[src/rtl/tmr_counter_channel_if.sv]
// CPU register bus of one 8-bit timer channel.
//   cpu_wr_en / cpu_rd_en : write / read strobes, at most one high per cycle
//   cpu_addr              : 0=TCNT, 1=TCORA, 2=TCORB, 3=TCSR
//   cpu_wdata             : write data
//   cpu_rdata             : registered read data, holds until the next read
// master = CPU side, slave = timer channel.
interface tmr_counter_channel_if #(
  parameter int unsigned BIT_WIDTH = 8
);
  logic                 cpu_wr_en;
  logic                 cpu_rd_en;
  logic [1:0]           cpu_addr;
  logic [BIT_WIDTH-1:0] cpu_wdata;
  logic [BIT_WIDTH-1:0] cpu_rdata;

  modport master (
    output cpu_wr_en, cpu_rd_en, cpu_addr, cpu_wdata,
    input  cpu_rdata
  );

  modport slave (
    input  cpu_wr_en, cpu_rd_en, cpu_addr, cpu_wdata,
    output cpu_rdata
  );
endinterface

[src/rtl/tmr_counter_channel.sv]
// One channel of the 8-bit timer: clock-select decode, 13-bit prescaler,
// TCNT up-counter, TCORA/TCORB constant registers, compare-match and
// overflow detection, and TCSR with sticky, read-armed flags.
//
// Ports:
//   clk, rst       : system clock; asynchronous active-high reset
//   clock_select   : [4:2]=CKS2..0, [1:0]=ICKS1..0 (ICKS1 ignored)
//   counter_clear  : clear TCNT at the next edge (below a CPU TCNT write)
//   tmci           : external clock pin, asynchronous
//   cascade_tick   : one-cycle count pulse from the other channel
//   bus            : CPU register bus (slave side)
//   TCNT, TCSR     : counter value, {CMFB, CMFA, OVF, ADTE, OS3..OS0}
//   CompareMatchA/B, Overflow : registered one-cycle event pulses
//
// Build option: define TMR_CASCADE_EN to let CKS=100 count cascade_tick;
// otherwise CKS=100 is stopped and cascade_tick is ignored.
module tmr_counter_channel #(
  parameter int unsigned BIT_WIDTH            = 8,
  parameter int unsigned CLK_SELECT_BIT_WIDTH = 5
) (
  input  logic                            clk,
  input  logic                            rst,
  input  logic [CLK_SELECT_BIT_WIDTH-1:0] clock_select,
  input  logic                            counter_clear,
  input  logic                            tmci,
  input  logic                            cascade_tick,
  tmr_counter_channel_if.slave            bus,
  output logic [BIT_WIDTH-1:0]            TCNT,
  output logic [BIT_WIDTH-1:0]            TCSR,
  output logic                            CompareMatchA,
  output logic                            CompareMatchB,
  output logic                            Overflow
);

  localparam int unsigned PRESC_W = 13;
  localparam int unsigned CTRL_W  = 5;
  localparam int unsigned FLAG_W  = 3;

  localparam logic [1:0] ADDR_TCNT  = 2'd0;
  localparam logic [1:0] ADDR_TCORA = 2'd1;
  localparam logic [1:0] ADDR_TCORB = 2'd2;
  localparam logic [1:0] ADDR_TCSR  = 2'd3;

  logic [PRESC_W-1:0]   presc;
  logic                 tmci_meta, tmci_sync, tmci_prev;
  logic                 tmci_rise, tmci_fall;
  logic                 div2, div8, div32, div64, div1024, div8192;
  logic [2:0]           cks;
  logic                 icks0;
  logic                 count_tick;
  logic                 count_inc;
  logic [BIT_WIDTH-1:0] tcnt_plus1;
  logic [BIT_WIDTH-1:0] tcora, tcorb;
  logic                 tcnt_wr, tcora_wr, tcorb_wr, tcsr_wr, tcsr_rd;
  logic [FLAG_W-1:0]    flags;       // {CMFB, CMFA, OVF}
  logic [FLAG_W-1:0]    armed;
  logic [FLAG_W-1:0]    flag_set, flag_clr, flags_next, armed_next;
  logic [CTRL_W-1:0]    ctrl;        // {ADTE, OS3..OS0}
  logic                 unused_inputs;

  assign cks   = clock_select[4:2];
  assign icks0 = clock_select[0];

`ifdef TMR_CASCADE_EN
  assign unused_inputs = clock_select[1];
`else
  assign unused_inputs = clock_select[1] ^ cascade_tick;
`endif

  // Free-running prescaler; reset restarts the divider phase.
  always_ff @(posedge clk or posedge rst) begin
    if (rst) presc <= '0;
    else     presc <= presc + PRESC_W'(1);
  end

  // Divide-by-2^k tick: low k prescaler bits all ones.
  assign div2    = presc[0];
  assign div8    = &presc[2:0];
  assign div32   = &presc[4:0];
  assign div64   = &presc[5:0];
  assign div1024 = &presc[9:0];
  assign div8192 = &presc[12:0];

  // Two-flop synchronizer plus one history flop for edge detection.
  always_ff @(posedge clk or posedge rst) begin
    if (rst) begin
      tmci_meta <= 1'b0;
      tmci_sync <= 1'b0;
      tmci_prev <= 1'b0;
    end else begin
      tmci_meta <= tmci;
      tmci_sync <= tmci_meta;
      tmci_prev <= tmci_sync;
    end
  end

  assign tmci_rise = tmci_sync & ~tmci_prev;
  assign tmci_fall = ~tmci_sync & tmci_prev;

  // Count source selection.
  always_comb begin
    count_tick = 1'b0;
    case (cks)
      3'b000:  count_tick = 1'b0;
      3'b001:  count_tick = icks0 ? div2    : div8;
      3'b010:  count_tick = icks0 ? div32   : div64;
      3'b011:  count_tick = icks0 ? div1024 : div8192;
      3'b100: begin
`ifdef TMR_CASCADE_EN
        count_tick = cascade_tick;
`else
        count_tick = 1'b0;
`endif
      end
      3'b101:  count_tick = tmci_rise;
      3'b110:  count_tick = tmci_fall;
      default: count_tick = tmci_rise | tmci_fall;
    endcase
  end

  assign tcnt_wr  = bus.cpu_wr_en && (bus.cpu_addr == ADDR_TCNT);
  assign tcora_wr = bus.cpu_wr_en && (bus.cpu_addr == ADDR_TCORA);
  assign tcorb_wr = bus.cpu_wr_en && (bus.cpu_addr == ADDR_TCORB);
  assign tcsr_wr  = bus.cpu_wr_en && (bus.cpu_addr == ADDR_TCSR);
  assign tcsr_rd  = bus.cpu_rd_en && (bus.cpu_addr == ADDR_TCSR);

  // Only a genuine increment (not a write or clear) can produce events.
  assign count_inc  = count_tick && !tcnt_wr && !counter_clear;
  assign tcnt_plus1 = TCNT + BIT_WIDTH'(1);

  // Counter, constant registers and event pulses.
  always_ff @(posedge clk or posedge rst) begin
    if (rst) begin
      TCNT          <= '0;
      tcora         <= '1;
      tcorb         <= '1;
      CompareMatchA <= 1'b0;
      CompareMatchB <= 1'b0;
      Overflow      <= 1'b0;
    end else begin
      if (tcnt_wr)            TCNT <= bus.cpu_wdata;
      else if (counter_clear) TCNT <= '0;
      else if (count_tick)    TCNT <= tcnt_plus1;

      if (tcora_wr) tcora <= bus.cpu_wdata;
      if (tcorb_wr) tcorb <= bus.cpu_wdata;

      CompareMatchA <= count_inc && (tcnt_plus1 == tcora);
      CompareMatchB <= count_inc && (tcnt_plus1 == tcorb);
      Overflow      <= count_inc && (TCNT == '1);
    end
  end

  // Flag update: a set beats a coincident clear; a clear needs a prior
  // read that saw the flag at 1, and any TCSR write disarms all flags.
  always_comb begin
    flag_set   = {CompareMatchB, CompareMatchA, Overflow};
    flag_clr   = {FLAG_W{tcsr_wr}} & ~bus.cpu_wdata[BIT_WIDTH-1 -: FLAG_W] & armed;
    flags_next = flag_set | (flags & ~flag_clr);
    armed_next = armed;
    if (tcsr_wr)      armed_next = '0;
    else if (tcsr_rd) armed_next = armed | flags;
  end

  always_ff @(posedge clk or posedge rst) begin
    if (rst) begin
      flags <= '0;
      armed <= '0;
      ctrl  <= '0;
    end else begin
      flags <= flags_next;
      armed <= armed_next;
      if (tcsr_wr) ctrl <= bus.cpu_wdata[CTRL_W-1:0];
    end
  end

  assign TCSR = BIT_WIDTH'({flags, ctrl});

  // Registered read-back, held until the next read.
  always_ff @(posedge clk or posedge rst) begin
    if (rst) begin
      bus.cpu_rdata <= '0;
    end else if (bus.cpu_rd_en) begin
      case (bus.cpu_addr)
        ADDR_TCNT:  bus.cpu_rdata <= TCNT;
        ADDR_TCORA: bus.cpu_rdata <= tcora;
        ADDR_TCORB: bus.cpu_rdata <= tcorb;
        default:    bus.cpu_rdata <= TCSR;
      endcase
    end
  end

endmodule
[src/flat_wrapper.sv]
// flat-port wrapper written by rule: the top's interface ports become plain ports
module tmr_counter_channel_flat 
#(
  parameter int unsigned BIT_WIDTH            = 8,
  parameter int unsigned CLK_SELECT_BIT_WIDTH = 5
)
  (clk, rst, clock_select, counter_clear, tmci, cascade_tick, TCNT, TCSR, CompareMatchA, CompareMatchB, Overflow, bus_cpu_wr_en, bus_cpu_rd_en, bus_cpu_addr, bus_cpu_wdata, bus_cpu_rdata);
  tmr_counter_channel_if #(.BIT_WIDTH(BIT_WIDTH)) bus_i ();
  input  logic clk;
  input  logic rst;
  input  logic [CLK_SELECT_BIT_WIDTH-1:0] clock_select;
  input  logic counter_clear;
  input  logic tmci;
  input  logic cascade_tick;
  output logic [BIT_WIDTH-1:0] TCNT;
  output logic [BIT_WIDTH-1:0] TCSR;
  output logic CompareMatchA;
  output logic CompareMatchB;
  output logic Overflow;
  input wire logic [$bits(bus_i.cpu_wr_en)-1:0] bus_cpu_wr_en;
  input wire logic [$bits(bus_i.cpu_rd_en)-1:0] bus_cpu_rd_en;
  input wire logic [$bits(bus_i.cpu_addr)-1:0] bus_cpu_addr;
  input wire logic [$bits(bus_i.cpu_wdata)-1:0] bus_cpu_wdata;
  output wire logic [$bits(bus_i.cpu_rdata)-1:0] bus_cpu_rdata;
  assign bus_i.cpu_wr_en = bus_cpu_wr_en;
  assign bus_i.cpu_rd_en = bus_cpu_rd_en;
  assign bus_i.cpu_addr = bus_cpu_addr;
  assign bus_i.cpu_wdata = bus_cpu_wdata;
  assign bus_cpu_rdata = bus_i.cpu_rdata;
  tmr_counter_channel #(.BIT_WIDTH(BIT_WIDTH), .CLK_SELECT_BIT_WIDTH(CLK_SELECT_BIT_WIDTH)) u_core (.clk(clk), .rst(rst), .clock_select(clock_select), .counter_clear(counter_clear), .tmci(tmci), .cascade_tick(cascade_tick), .bus(bus_i), .TCNT(TCNT), .TCSR(TCSR), .CompareMatchA(CompareMatchA), .CompareMatchB(CompareMatchB), .Overflow(Overflow));
endmodule
[config.mk]
export PLATFORM = ihp-sg13g2
export DESIGN_NAME = tmr_counter_channel_flat
export DESIGN_NICKNAME = d
export VERILOG_FILES = /design/src/rtl/tmr_counter_channel_if.sv /design/src/rtl/tmr_counter_channel.sv /design/src/flat_wrapper.sv
export SDC_FILE = /design/constraint.sdc
export NUM_CORES = 1
export LEC_CHECK = 0
export ABC_AREA = 1
export BUFFER_PORTS_ARGS = -buffer_cell sg13g2_buf_2
export CORE_MARGIN = 20
export CORE_UTILIZATION = 61
export CTS_BUF_LIST = sg13g2_buf_8 sg13g2_buf_16
export DETAILED_ROUTE_END_ITERATION = 6
export GPL_TIMING_DRIVEN = 0
export PLACE_DENSITY = 0.86
export SKIP_LAST_GASP = 1
export SLEW_MARGIN = 20
export SYNTH_ARGS = -nofsm -noshare
export SYNTH_HDL_FRONTEND = slang
export SYNTH_SLANG_ARGS = --single-unit
export TNS_END_PERCENT = 10
[constraint.sdc]
create_clock -name clk -period 2.5 [get_ports clk]
set_input_delay 0.5 -clock clk [delete_from_list [all_inputs] [get_ports clk]]
set_output_delay 0.5 -clock clk [all_outputs]
set_load 0.02 [all_outputs]
Yosys cells after proc, flatten, opt, wreduce, memory -nomap -nowiden:

Index checks and enable logic that the tools add are counted.
W data, S select, Z words.

* register bits: 62
* input bits: 22

* $add $sub $neg: 2
* eq/ne operators: 12
* muxes and demuxes: 10
* bitwise logic cells: 12
* reduce and logical (&&, ||, !) cells: 22

Operator list (count)
* $mux W8: 3
* $pmux W8 S3: 1
* $eq A8 B8 Y1: 2
* $add A13 B1 Y13 const B: 1
* $reduce_and A13 Y1: 1
* $logic_and A1 B1 Y1: 10
* $reduce_and A10 Y1: 1
* $and A3 B3 Y3: 3
* $eq A3 B3 Y1 const B: 3
* $add A8 B1 Y8 const B: 1
* $eq A8 B8 Y1 const B: 1
* $eq A3 B2 Y1 const B: 2
* $mux W3: 2
* $not A3 Y3: 2
* $or A3 B3 Y3: 2
* $pmux W1 S6: 1
* $reduce_and A6 Y1: 1
* $reduce_and A5 Y1: 1
* $eq A2 B2 Y1 const B: 2
* $eq A3 B1 Y1 const B: 1
* $logic_not A3 Y1: 1
* $mux W1: 3
* $reduce_and A3 Y1: 1
* $reduce_bool A3 Y1: 1
* other kinds (8): 11

Longest topological paths before layout:

Gate-level depths: netlist of the first run.

* depth after elaboration: 7
* gate-level depth with buffers: 12

Worst setup path before layout of the first run:

No wires, ideal clock.

* path kind: register to register
* from: reg u_core.presc[1]
* to: reg u_core.TCNT[7]
* library setup time: 0.119 ns
* arrival: 1.431 ns
* required time: 2.381 ns
* slack: 0.950 ns
* cell stages (with the launch flop): 13
* clock period less this slack: 1.550 ns
* path through: dfrbpq_1 nand3_1 nor3_2 nand4_1 nor3_2 nand4_1 nand2_1 nand2_2 nand2_2 nand2_2 nand2_2 nand2_1 nand2_1

* cells in the longest elaborated chain, start to end: 4
* elaborated cells on any way between the ends: 10
* those cells by class: 4 x mux; 6 x reduce/logical

Ends and longest elaborated chain
* start: declaration: RTL line tmr_counter_channel.sv:44 `logic [PRESC_W-1:0] presc;`
* start signal: assignment: RTL line tmr_counter_channel.sv:73 `else presc <= presc + PRESC_W'(1);`
* $reduce_and A13 Y1 (tied with other cells): RTL line tmr_counter_channel.sv:82 `assign div8192 = &presc[12:0];`
* $mux W1, on equally long branches: RTL line tmr_counter_channel.sv:107, tmr_counter_channel.sv:105, tmr_counter_channel.sv:106
* $pmux W1 S6 (*): RTL line tmr_counter_channel.sv:103 `case (cks)`
* $reduce_bool A3 Y1 (no source line) (*)
* end signal: assignment: RTL line tmr_counter_channel.sv:141 `if (tcnt_wr) TCNT <= bus.cpu_wdata;`
* end signal: assignment: RTL line tmr_counter_channel.sv:143 `else if (count_tick) TCNT <= tcnt_plus1;`
* end: declaration: RTL line tmr_counter_channel.sv:28 `output logic [BIT_WIDTH-1:0] TCNT,`

Mark *: on every way between the ends. The rest lies on a longest branch, timed or not.
A chain may end at the register's enable or synchronous reset.

Worst setup path after layout of the first run:

* from: reg u_core.presc[1]
* to: reg u_core.TCNT[2]

Same word-level chain as after synthesis.

==> flow_summary_export.csv, run 1 <==
group,metric,value,unit
status,run_status,"complete, but fails checks",
status,violations,"max-fanout violations",
floorplan,die_w,134.5,um
sta,tightest_slew,0.3097,ns
power,switching_share,0.1887,
hold_path,hold_class,"flop to flop",
drt,drt-total-wl,11750,um
synthesis,yosysMostFrequentCell,"dfrbpq_1",
synthesis,ys_top_cells_by_count,"62 x dfrbpq_1, 61 x nand2_1, 43 x inv_1",
floorplan,die_y,134.5,um
sta,skew,0.006154,ns
floorplan,coreArea,8535,um^2
sta,drv_slew,0,
synthesis,ys.flop_type,"dfrbpq_1",
sta,drv_fanout,1,
floorplan,ioPinCount,49,
sta,finalCritPeriodShare,0.8674,
worst_setup_path,r2r_slack,0.33,ns
sta,finalHoldViolCount,0,
grt,grt_first_pass_wirelength,18050,um
clocking,clk_pin_slew_worst_paths,0.03,ns
worst_setup_path,end_kind,"flop",
power,power.leakage,169.7,nW
grt,grt_pass1_vias,2644,
synthesis,synth_warnings,1,
final_layout,synthToLayoutAreaGrowth,23.87,%
place,place_area,5982,um^2
place,placed_cells,397,
worst_setup_path,crit_arrival,2.34,ns
synthesis,synth_seq_cells,62,
final_layout,stdcell_area,6742,um^2
clocking,numCtsBuffers,17,
synthesis,avgSynthCellArea,16.30,um^2
synthesis,synth.area.top_cells,"dfrbpq_1 56%, nand2_1 8.1%, o21ai_1 6.5%, inv_1 4.3%, xnor2_1 4.3%",
clocking,postCtsSetupBuffers,0,
place,portBuffers,45,
flow_run,drv_cap,0,
clocking,clockBufferDepth,2,
synthesis,yosys.area.top_type,"dfrbpq_1",
power,p_int,2.518,mW
clocking,clock_sinks,62,
grt,grt_max_degree,17,
floorplan,rows,24,
worst_setup_path,critPathKind,"flop to flop",
grt,antenna_found_initial,0,
synthesis,syn-num-nets,356,
place,dp_hpwl,8252,um
sta,timing.fmax,461.1,MHz
drt,firstDrtPassIters,4,
drt,ant_nets,0,
power,irDropWorstVdd,3.957,mV
clocking,clk_latency,0.29,ns
clocking,cts-hold-fix-buffers,0,
synthesis,synthCells,334,
synthesis,ys_seq_area_frac,0.5580,
clocking,clock-root-buffer,"buf_8",
worst_setup_path,required,2.67,ns
final_layout,final_nets,438,
floorplan,start_util,0.6378,
synthesis,synth_cell_types,23,
drt,vias_per_cell,6.471,
sta,min_period,2.169,ns
drt,routedWlPerCell,28.25,um
worst_setup_path,crit_fanout,8,
sta,rsz0062_at_grt,"false",
sta,slew_headroom,0.8765,
sta,finalSetupViolations,0,
worst_setup_path,startpoint_type,"flop",
floorplan,n_tap_cell,0,
floorplan,die_area,18080,um^2
power,clockPowerShare,0.424,
power,power_density,460.4,nW/um^2
place,gp_routability_congestion,0.5031,
power,power.switching,0.5858,mW
final_layout,drive_gt1_frac,0.1659,
synthesis,synth_top_cell_area_share,0.5580,
sta,tns,0,ns
clocking,cts_tree,"done",
power,sequentialPowerShare,0.486,
grt,overflow,0,
power,comb_power_share,0.090,
drt,drc,0,
synthesis,synth_area,5443,um^2
clocking,htreeDepth,4,
clocking,cts_resized,0,
grt,grt_usage,0.09399,
final_layout,stdcell_count,416,
drt,num_vias,2692,
final_layout,antenna_cells,0,
drt,drt_iter0_markers,173,
-- registers in the layout (all words and copies together) (netlist names) --
register and flops:
u_core.CompareMatchA 1, u_core.CompareMatchB 1, u_core.Overflow 1, u_core.TCNT 8
u_core.armed 3, u_core.bus.cpu_rdata 8, u_core.ctrl 5, u_core.flags 3
u_core.presc 13, u_core.tcora 8, u_core.tcorb 8, u_core.tmci_meta 1
u_core.tmci_prev 1, u_core.tmci_sync 1
-- routing by layer --
| metal | vias to the layer above | wire (um) | global-route usage | part of all wire |
|---|---|---|---|---|
| Metal5 | - | 39 | 0 | 0.0033 |
| Metal4 | 4 | 726 | 0.002390 | 0.062 |
| Metal3 | 134 | 5202 | 0.1489 | 0.44 |
| Metal2 | 1239 | 5784 | 0.2358 | 0.49 |
| Metal1 | 1315 | - | - | - |
-- power groups by stage --
stage	clock network [mW]	registers, mW	logic, mW
after floorplan	0	1.53	0.146
after detailed placement	0	1.51	0.270
after CTS	1.33	1.51	0.279
after global routing	1.36	1.51	0.304
final	1.32	1.51	0.280
after global placement	0	1.52	0.253
-- cell type report --
| class | count | area, um^2 |
|---|---|---|
| sequential | 62 | 3037 |
| buffer | 7 | 52.62 |
| clock inverter | 2 | 10.89 |
| multi-input combinational | 222 | 2119 |
| clock buffer | 17 | 749.3 |
| inverter | 43 | 234.1 |
| fill | 317 | 1793 |
| timing repair buffer | 63 | 538.9 |
-- stage by stage --
| step | power, mW | utilization | hold slack, ns | setup slack [ns] |
|---|---|---|---|---|
| floorplan | 1.675 | - | 0.1836 | 0.7046 |
| global placement | 1.768 | 0.6856 | 0.1856 | 0.3138 |
| detailed placement | 1.784 | 0.7009 | 0.1842 | 0.3674 |
| CTS | 3.111 | 0.7900 | 0.1931 | 0.3616 |
| global route | 3.180 | 0.7900 | 0.1899 | 0.07730 |
| finish | 3.104 | 0.7900 | 0.1910 | 0.3315 |
-- layout by cell type, fill, tap and decap left out --
cell / Yosys / layout
nand2_1: 61 / 61
xor2_1: 12 / 12
nand3_1: 19 / 19
a21o_1: 3 / 3
buf_1: 6 / 24
buf_8: 0 / 1
xnor2_1: 16 / 16
a22oi_1: 4 / 4
nand2_2: 4 / 4
buf_16: 0 / 16
inv_1: 43 / 45
a21oi_1: 16 / 16
nand3b_1: 2 / 2
nor2_1: 15 / 15
and2_1: 1 / 1
o21ai_1: 39 / 39
dfrbpq_1: 62 / 62
nor4_1: 5 / 5
nor3_1: 4 / 4
nor2b_1: 7 / 7
nor3_2: 2 / 2
nand4_1: 4 / 4
a221oi_1: 5 / 5
buf_2: 1 / 46
nand2b_1: 3 / 3
-- worst max-delay path, stage by stage, from the launching register on --
cell and delay, ns:
dfrbpq_1 0.22, nand3_1 0.22, nor3_2 0.21, nand4_1 0.30, nor3_2 0.24, nand4_1 0.14
nand2_1 0.08, nand2_2 0.06, nand2_2 0.04, nand2_2 0.06, buf_1 0.19, nand2_2 0.15
nand2_1 0.07, nand2_1 0.05
-- cells by family after synthesis --
group / Yosys count / synth area share
buffers and inverters: 50 / 0.05267
AOI/OAI and AO/OA: 67 / 0.1200
xor gates and xnor gates: 28 / 0.07467
DFF: 62 / 0.5580
and+or+nand+nor: 127 / 0.1947
-- path summary, 6_finish.rpt --
| path | from | endpoint | depth (start not counted) |
|---|---|---|---|
| min reg2reg | u_core.tmci_meta$_DFF_PP0_ | u_core.tmci_sync$_DFF_PP0_ | 0 |
| max | u_core.presc[1]$_DFF_PP0_ | u_core.TCNT[2]$_DFFE_PP0P_ | 13 |
| min in group asynchronous | rst | u_core.tcorb[1]$_DFFE_PP1P_ | 4 |
| min | u_core.tmci_meta$_DFF_PP0_ | u_core.tmci_sync$_DFF_PP0_ | 0 |
| max in group asynchronous | rst | u_core.Overflow$_DFF_PP0_ | 6 |
| max reg2reg | u_core.presc[1]$_DFF_PP0_ | u_core.TCNT[2]$_DFFE_PP0P_ | 13 |
Power figures use the tool's default switching activity.
==> run 2, diff against run 1 <==
--- a/config.mk
+++ b/config.mk
@@ -6,13 +6,13 @@
 export NUM_CORES = 1
 export LEC_CHECK = 0
 export ABC_AREA = 1
-export BUFFER_PORTS_ARGS = -buffer_cell sg13g2_buf_2
 export CORE_MARGIN = 20
-export CORE_UTILIZATION = 61
+export CORE_UTILIZATION = 66
 export CTS_BUF_LIST = sg13g2_buf_8 sg13g2_buf_16
 export DETAILED_ROUTE_END_ITERATION = 6
+export DONT_BUFFER_PORTS = 1
 export GPL_TIMING_DRIVEN = 0
-export PLACE_DENSITY = 0.86
+export PLACE_DENSITY = 0.85
 export SKIP_LAST_GASP = 1
 export SLEW_MARGIN = 20
 export SYNTH_ARGS = -nofsm -noshare
==> flow_summary_export.csv, run 2 (synthesized netlist as in run 1, its figures left out) <==
group,metric,value,unit
clocking,numCtsBuffers,17,
final_layout,regMostFlops,"u_core.presc",
floorplan,start_util,0.6938,
sta,slew_headroom,0.8755,
worst_setup_path,crit_fanout,8,
place,portBuffers,0,
sta,drv_slew,0,
sta,finalHoldViolCount,0,
sta,finalSetupViolations,0,
clocking,cts_resized,0,
floorplan,rows,23,
sta,timing.fmax,486.8,MHz
place,dp_hpwl,8071,um
floorplan,ioPinCount,49,
grt,antenna_found_initial,0,
worst_setup_path,required,2.66,ns
sta,rsz0062_at_grt,"false",
floorplan,n_tap_cell,0,
status,violations,"max-fanout violations",
clocking,clk_latency,0.29,ns
drt,drt_iter0_markers,145,
clocking,clockBufferDepth,2,
clocking,cts-hold-fix-buffers,0,
sta,finalCritPeriodShare,0.8216,
worst_setup_path,crit_chain,"nand3_1, nor3_2, nand4_1, nor3_2, nand4_1, nand2_1, nand2_2, nand2_2, nand2_2, buf_1, nand2_2, nand2_1, nand2_1",
drt,wl_metal2,5140,um
clocking,clock_sinks,62,
drt,drc,0,
worst_setup_path,crit_path_frequent_cell,"nand2_2",
floorplan,die_y,130.8,um
flow_run,drv_cap,0,
sta,tightest_slew,0.3123,ns
grt,overflow,0,
place,gp_routability_congestion,0.5367,
sta,skew,0.008834,ns
drt,wl_metal4,700,um
floorplan,die_w,130.8,um
sta,tns,0,ns
hold_path,hold_class,"flop to flop",
drt,firstDrtPassIters,4,
drt,drt-total-wl,10820,um
floorplan,die_area,17110,um^2
final_layout,stdcell_area,6334,um^2
final_layout,n_fill_cell,276,
drt,routedWlPerCell,29.16,um
final_layout,largest_reg_flops,13,
worst_setup_path,startpoint_type,"flop",
clocking,cts_tree,"done",
final_layout,synthToLayoutAreaGrowth,16.37,%
final_layout,final_common_cell,"dfrbpq_1",
worst_setup_path,cp_slowest_cell,"nand4_1",
final_layout,antenna_cells,0,
sta,drv_fanout,1,
drt,num_vias,2503,
power,power_density,480.6,nW/um^2
final_layout,multi_input_area,2119,um^2
floorplan,coreArea,7845,um^2
power,irDropWorstVdd,3.746,mV
final_layout,final_cell_mix,"62 x dfrbpq_1, 61 x nand2_1, 45 x inv_1, 39 x o21ai_1, 24 x buf_1",
worst_setup_path,slowest_delay,0.29,ns
worst_setup_path,r2r_slack,0.45,ns
sta,min_period,2.054,ns
clocking,clk_pin_slew_worst_paths,0.03,ns
clocking,htreeDepth,4,
clocking,clock-root-buffer,"buf_8",
status,run_status,"complete, but fails checks",
drt,ant_nets,0,
clocking,postCtsSetupBuffers,0,
place,place_area,5574,um^2
grt,grt_usage,0.08883,
drt,wl_metal3,4941,um
drt,vias_per_cell,6.747,
grt,grt_first_pass_wirelength,16740,um
final_layout,drive_gt1_frac,0.06469,
final_layout,final_nets,393,
power,power.leakage,147.4,nW
final_layout,ff_latch_area,3037,um^2
grt,grt_max_degree,17,
grt,grt_pass1_vias,2450,
worst_setup_path,critPathKind,"flop to flop",
worst_setup_path,crit_arrival,2.21,ns
worst_setup_path,end_kind,"flop",
run 2: power by group:
part | switching (mW) | total [mW] | internal (mW)
clock network | 0.346 | 1.30 | 0.957
registers | 0.0923 | 1.54 | 1.45
logic | 0.119 | 0.197 | 0.0780
run 2: area by class of cell:
type,instances,area share
multi-input combinational,222,0.3346
buffer,7,0.008307
inverter,43,0.03695
timing repair buffer,18,0.02062
clock buffer,17,0.1183
sequential,62,0.4795
clock inverter,2,0.001719
run 2: worst max-delay path: cells and delay by family (launching register included):
kind          cells  cell delay, ns
buf+inv           1            0.17
simple gates     12            1.53
flops             1            0.21
run 2: path summary, 6_finish.rpt:
check / startpoint / endpoint / cells past startpoint
worst max-delay path: u_core.presc[1]$_DFF_PP0_ / u_core.TCNT[2]$_DFFE_PP0P_ / 13
worst min-delay path: u_core.tmci_meta$_DFF_PP0_ / u_core.tmci_sync$_DFF_PP0_ / 0
worst max register to register: u_core.presc[1]$_DFF_PP0_ / u_core.TCNT[2]$_DFFE_PP0P_ / 13
worst min register to register: u_core.tmci_meta$_DFF_PP0_ / u_core.tmci_sync$_DFF_PP0_ / 0
max in group asynchronous: rst / u_core.presc[4]$_DFF_PP0_ / 4
min in group asynchronous: rst / u_core.flags[2]$_DFF_PP0_ / 2
run 2: stage by stage:
step / hold WS, ns / util / power [mW] / std cells / worst slack, ns
floorplan: 0.1836 / - / 1.675 / 334 / 0.7046
global placement: 0.1853 / 0.6938 / 1.728 / 334 / 0.3730
detailed placement: 0.1848 / 0.7105 / 1.743 / 352 / 0.4779
CTS: 0.1910 / 0.8074 / 3.053 / 371 / 0.4289
global route: 0.2019 / 0.8074 / 3.124 / 371 / 0.1915
finish: 0.1920 / 0.8074 / 3.044 / 371 / 0.4460
run 2: per-layer routing:
layer / GRT usage / vias up / share of wire
Metal5: 0 / - / 0.0032
Metal3: 0.1450 / 107 / 0.46
Metal1: - / 1232 / -
Metal2: 0.2183 / 1160 / 0.48
Metal4: 0.001097 / 4 / 0.065
==> run 3, diff against run 2 <==
--- a/config.mk
+++ b/config.mk
@@ -5,14 +5,14 @@
 export SDC_FILE = /design/constraint.sdc
 export NUM_CORES = 1
 export LEC_CHECK = 0
-export ABC_AREA = 1
+export ABC_AREA = 0
 export CORE_MARGIN = 20
-export CORE_UTILIZATION = 66
+export CORE_UTILIZATION = 62
 export CTS_BUF_LIST = sg13g2_buf_8 sg13g2_buf_16
 export DETAILED_ROUTE_END_ITERATION = 6
 export DONT_BUFFER_PORTS = 1
 export GPL_TIMING_DRIVEN = 0
-export PLACE_DENSITY = 0.85
+export PLACE_DENSITY = 0.8
 export SKIP_LAST_GASP = 1
 export SLEW_MARGIN = 20
 export SYNTH_ARGS = -nofsm -noshare
==> constraint.sdc (replaced) <==
create_clock -name clk -period 2.1 [get_ports clk]
set_input_delay 0.42 -clock clk [delete_from_list [all_inputs] [get_ports clk]]
set_output_delay 0.42 -clock clk [all_outputs]
set_load 0.02 [all_outputs]
==> flow_summary_export.csv, run 3 <==
group,metric,value,unit
sta,tns,0,ns
sta,slew_headroom,0.8846,
drt,drc,0,
final_layout,n_fill_cell,381,
worst_setup_path,end_kind,"flop",
place,portBuffers,0,
clocking,clk_pin_slew_worst_paths,0.03,ns
worst_setup_path,critPathKind,"flop to flop",
grt,grt_pass1_vias,2637,
clocking,postCtsSetupBuffers,0,
synthesis,avgSynthCellArea,17.97,um^2
drt,firstDrtPassIters,4,
sta,min_period,1.768,ns
drt,ant_nets,0,
floorplan,coreArea,9253,um^2
worst_setup_path,crit_arrival,1.94,ns
clocking,cts_resized,0,
sta,drv_slew,0,
clocking,clock-root-buffer,"buf_8",
power,p_int,3.027,mW
synthesis,synth-compound-area-share,0.08920,
synthesis,syn-num-nets,357,
floorplan,die_w,138.5,um
place,place_area,6200,um^2
worst_setup_path,cp_slowest_cell,"dfrbpq_1",
synthesis,synth_xor_area_frac,0.06271,
clocking,clk_latency,0.29,ns
worst_setup_path,worstRegToRegCells,8,
sta,tightest_slew,0.2893,ns
synthesis,synthCells,335,
clocking,clock_sinks,62,
sta,skew,0.009191,ns
sta,fin_ws,0.3322,ns
synthesis,ys.flop_type,"dfrbpq_1",
drt,drt_iter0_markers,155,
power,clockPowerShare,0.419,
drt,routedWlPerCell,30.64,um
clocking,cts-hold-fix-buffers,0,
power,switching_share,0.1870,
power,power.leakage,197.0,nW
synthesis,synth.area.top_cells,"dfrbpq_1 50%, mux4_1 5.1%, mux2_1 4.2%, nand2_1 4.0%, xnor2_1 3.9%",
clocking,clockBufferDepth,2,
floorplan,ioPinCount,49,
synthesis,synth_top_cell_area_share,0.5047,
status,run_status,"complete, but fails checks",
synthesis,synth_warnings,1,
status,violations,"max-fanout violations",
final_layout,stdcell_area,6960,um^2
synthesis,ys_seq_area_frac,0.5047,
power,p_total,3.724,mW
worst_setup_path,crit_chain,"buf_4, buf_1, and4_1, buf_1, nand4_1, xnor2_1, xnor2_1, and4_1",
final_layout,regMostFlops,"u_core.presc",
sta,finalSetupViolations,0,
place,gp_routability_congestion,0.5012,
final_layout,final_cell_mix,"62 x dfrbpq_1, 40 x buf_1, 33 x nand2_1, 29 x inv_1, 24 x o21ai_1",
grt,antenna_found_initial,0,
floorplan,die_area,19190,um^2
grt,grt_first_pass_wirelength,18010,um
grt,top_usage_layer,"Metal2",
sta,finalCritPeriodShare,0.8418,
place,dp_hpwl,8673,um
synthesis,yosysMostFrequentCell,"dfrbpq_1",
sta,finalHoldViolCount,0,
clocking,numCtsBuffers,17,
sta,drv_fanout,1,
grt,metal3_usage,0.1426,
power,sequentialPowerShare,0.498,
hold_path,hold_class,"input pin to flop",
power,power_density,535.1,nW/um^2
grt,grt_usage,0.08540,
sta,timing.fmax,565.7,MHz
synthesis,yosys.area.top_type,"dfrbpq_1",
grt,grt_max_degree,17,
worst_setup_path,slowest_delay,0.24,ns
drt,vias_per_cell,6.778,
synthesis,synth_cell_types,31,
synthesis,ys_top_cells_by_count,"62 x dfrbpq_1, 33 x nand2_1, 27 x inv_1",
clocking,cts_tree,"done",
floorplan,start_util,0.6504,
synthesis,synth_seq_cells,62,
worst_setup_path,required,2.27,ns
final_layout,final_nets,401,
grt,use_metal2,0.2065,
place,post-place-ws,0.2133,ns
sta,rsz0062_at_grt,"false",
floorplan,die_y,138.5,um
floorplan,n_tap_cell,0,
final_layout,final_util,0.7522,
power,comb_power_share,0.083,
grt,overflow,0,
power,power.switching,0.6964,mW
floorplan,rows,25,
synthesis,synth_area,6018,um^2
flow_run,drv_cap,0,
clocking,htreeDepth,4,
final_layout,drive_gt1_frac,0.06332,
hold_path,min_path_cells,0,
synthesis,synth-simple-area-share,0.1969,
worst_setup_path,startpoint_type,"flop",
synthesis,synth.area.mux_share,0.09286,
worst_setup_path,crit_fanout,8,
power,irDropWorstVdd,4.755,mV
final_layout,final_common_cell,"dfrbpq_1",
drt,drt-total-wl,11610,um
final_layout,largest_reg_flops,13,
final_layout,antenna_cells,0,
final_layout,synthToLayoutAreaGrowth,15.65,%
drt,num_vias,2569,
grt,metal4_usage,0,
synthesis,synth_comb_area_leader,"simple AND/OR/NAND/NOR gates",
## run 3: cell count changes in the layout (fill, tap and decap cells not counted), sizes merged, moves of 6 or more
cell / before / now
mux2: 0 / 14
a21oi: 16 / 10
nand2: 65 / 33
buf: 42 / 62
inv: 45 / 29
mux4: 0 / 8
and3: 0 / 7
o21ai: 39 / 24
## run 3: path summary, 6_finish.rpt
| kind | startpoint | slack, ns | end |
|---|---|---|---|
| worst max-delay path | u_core.TCNT[2]$_DFFE_PP0P_ | 0.33 | u_core.CompareMatchA$_DFF_PP0_ |
| worst min-delay path | tmci | 0.16 | u_core.tmci_meta$_DFF_PP0_ |
| worst max register to register | u_core.TCNT[2]$_DFFE_PP0P_ | 0.33 | u_core.CompareMatchA$_DFF_PP0_ |
| worst min register to register | u_core.tmci_meta$_DFF_PP0_ | 0.20 | u_core.tmci_sync$_DFF_PP0_ |
| max in group asynchronous | rst | 0.86 | u_core.presc[3]$_DFF_PP0_ |
| min in group asynchronous | rst | 0.45 | u_core.tcora[5]$_DFFE_PP1P_ |
## run 3: area by class of cell
type                            instances  area, um^2  share of cell area
Clock buffer                           17       749.3              0.1077
Inverter                               27       147.0             0.02112
Timing Repair Buffer                   25       181.4             0.02607
Buffer                                 20       176.0             0.02529
Multi-Input combinational cell        226        2658              0.3819
Sequential cell                        62        3037              0.4364
Clock inverter                          2       10.89            0.001564
## run 3: cells by family (layout without fill, tap and decap cells)
logic type      Yosys count  count (layout)
flops                    62              62
compound gates           52              52
xor+xnor                 26              26
mux                      22              22
simple gates            126             126
buf+inv                  47              91
## run 3: critical path, delay by kind of cell (launching register included)
family | cells | cell delay [ns]
AND/OR/NAND/NOR | 3 | 0.59
buffers and inverters | 3 | 0.49
XOR/XNOR | 2 | 0.33
flip-flops | 1 | 0.24
## run 3: metrics by stage
stage	hold WS (ns)	cells
2_1_floorplan	0.1836	335
3_5_place_dp	0.1868	360
6_report	0.1612	379
3_3_place_gp	0.1910	335
5_1_grt	0.1423	379
4_1_cts	0.1441	379
## run 3: metal layers
metal	wire [um]	vias up
Metal1	-	1310
Metal2	5830	1213
Metal3	5548	46
Metal4	235	0
Metal5	0	-
## run 3: power groups by stage
stage               combinational (mW)  clock, mW  sequential (mW)
detailed placement               0.296          0             1.87
floorplan                        0.234          0             1.84
CTS                              0.302       1.58             1.86
finish                           0.308       1.56             1.85
global placement                 0.269          0             1.87
global route                     0.333       1.63             1.87
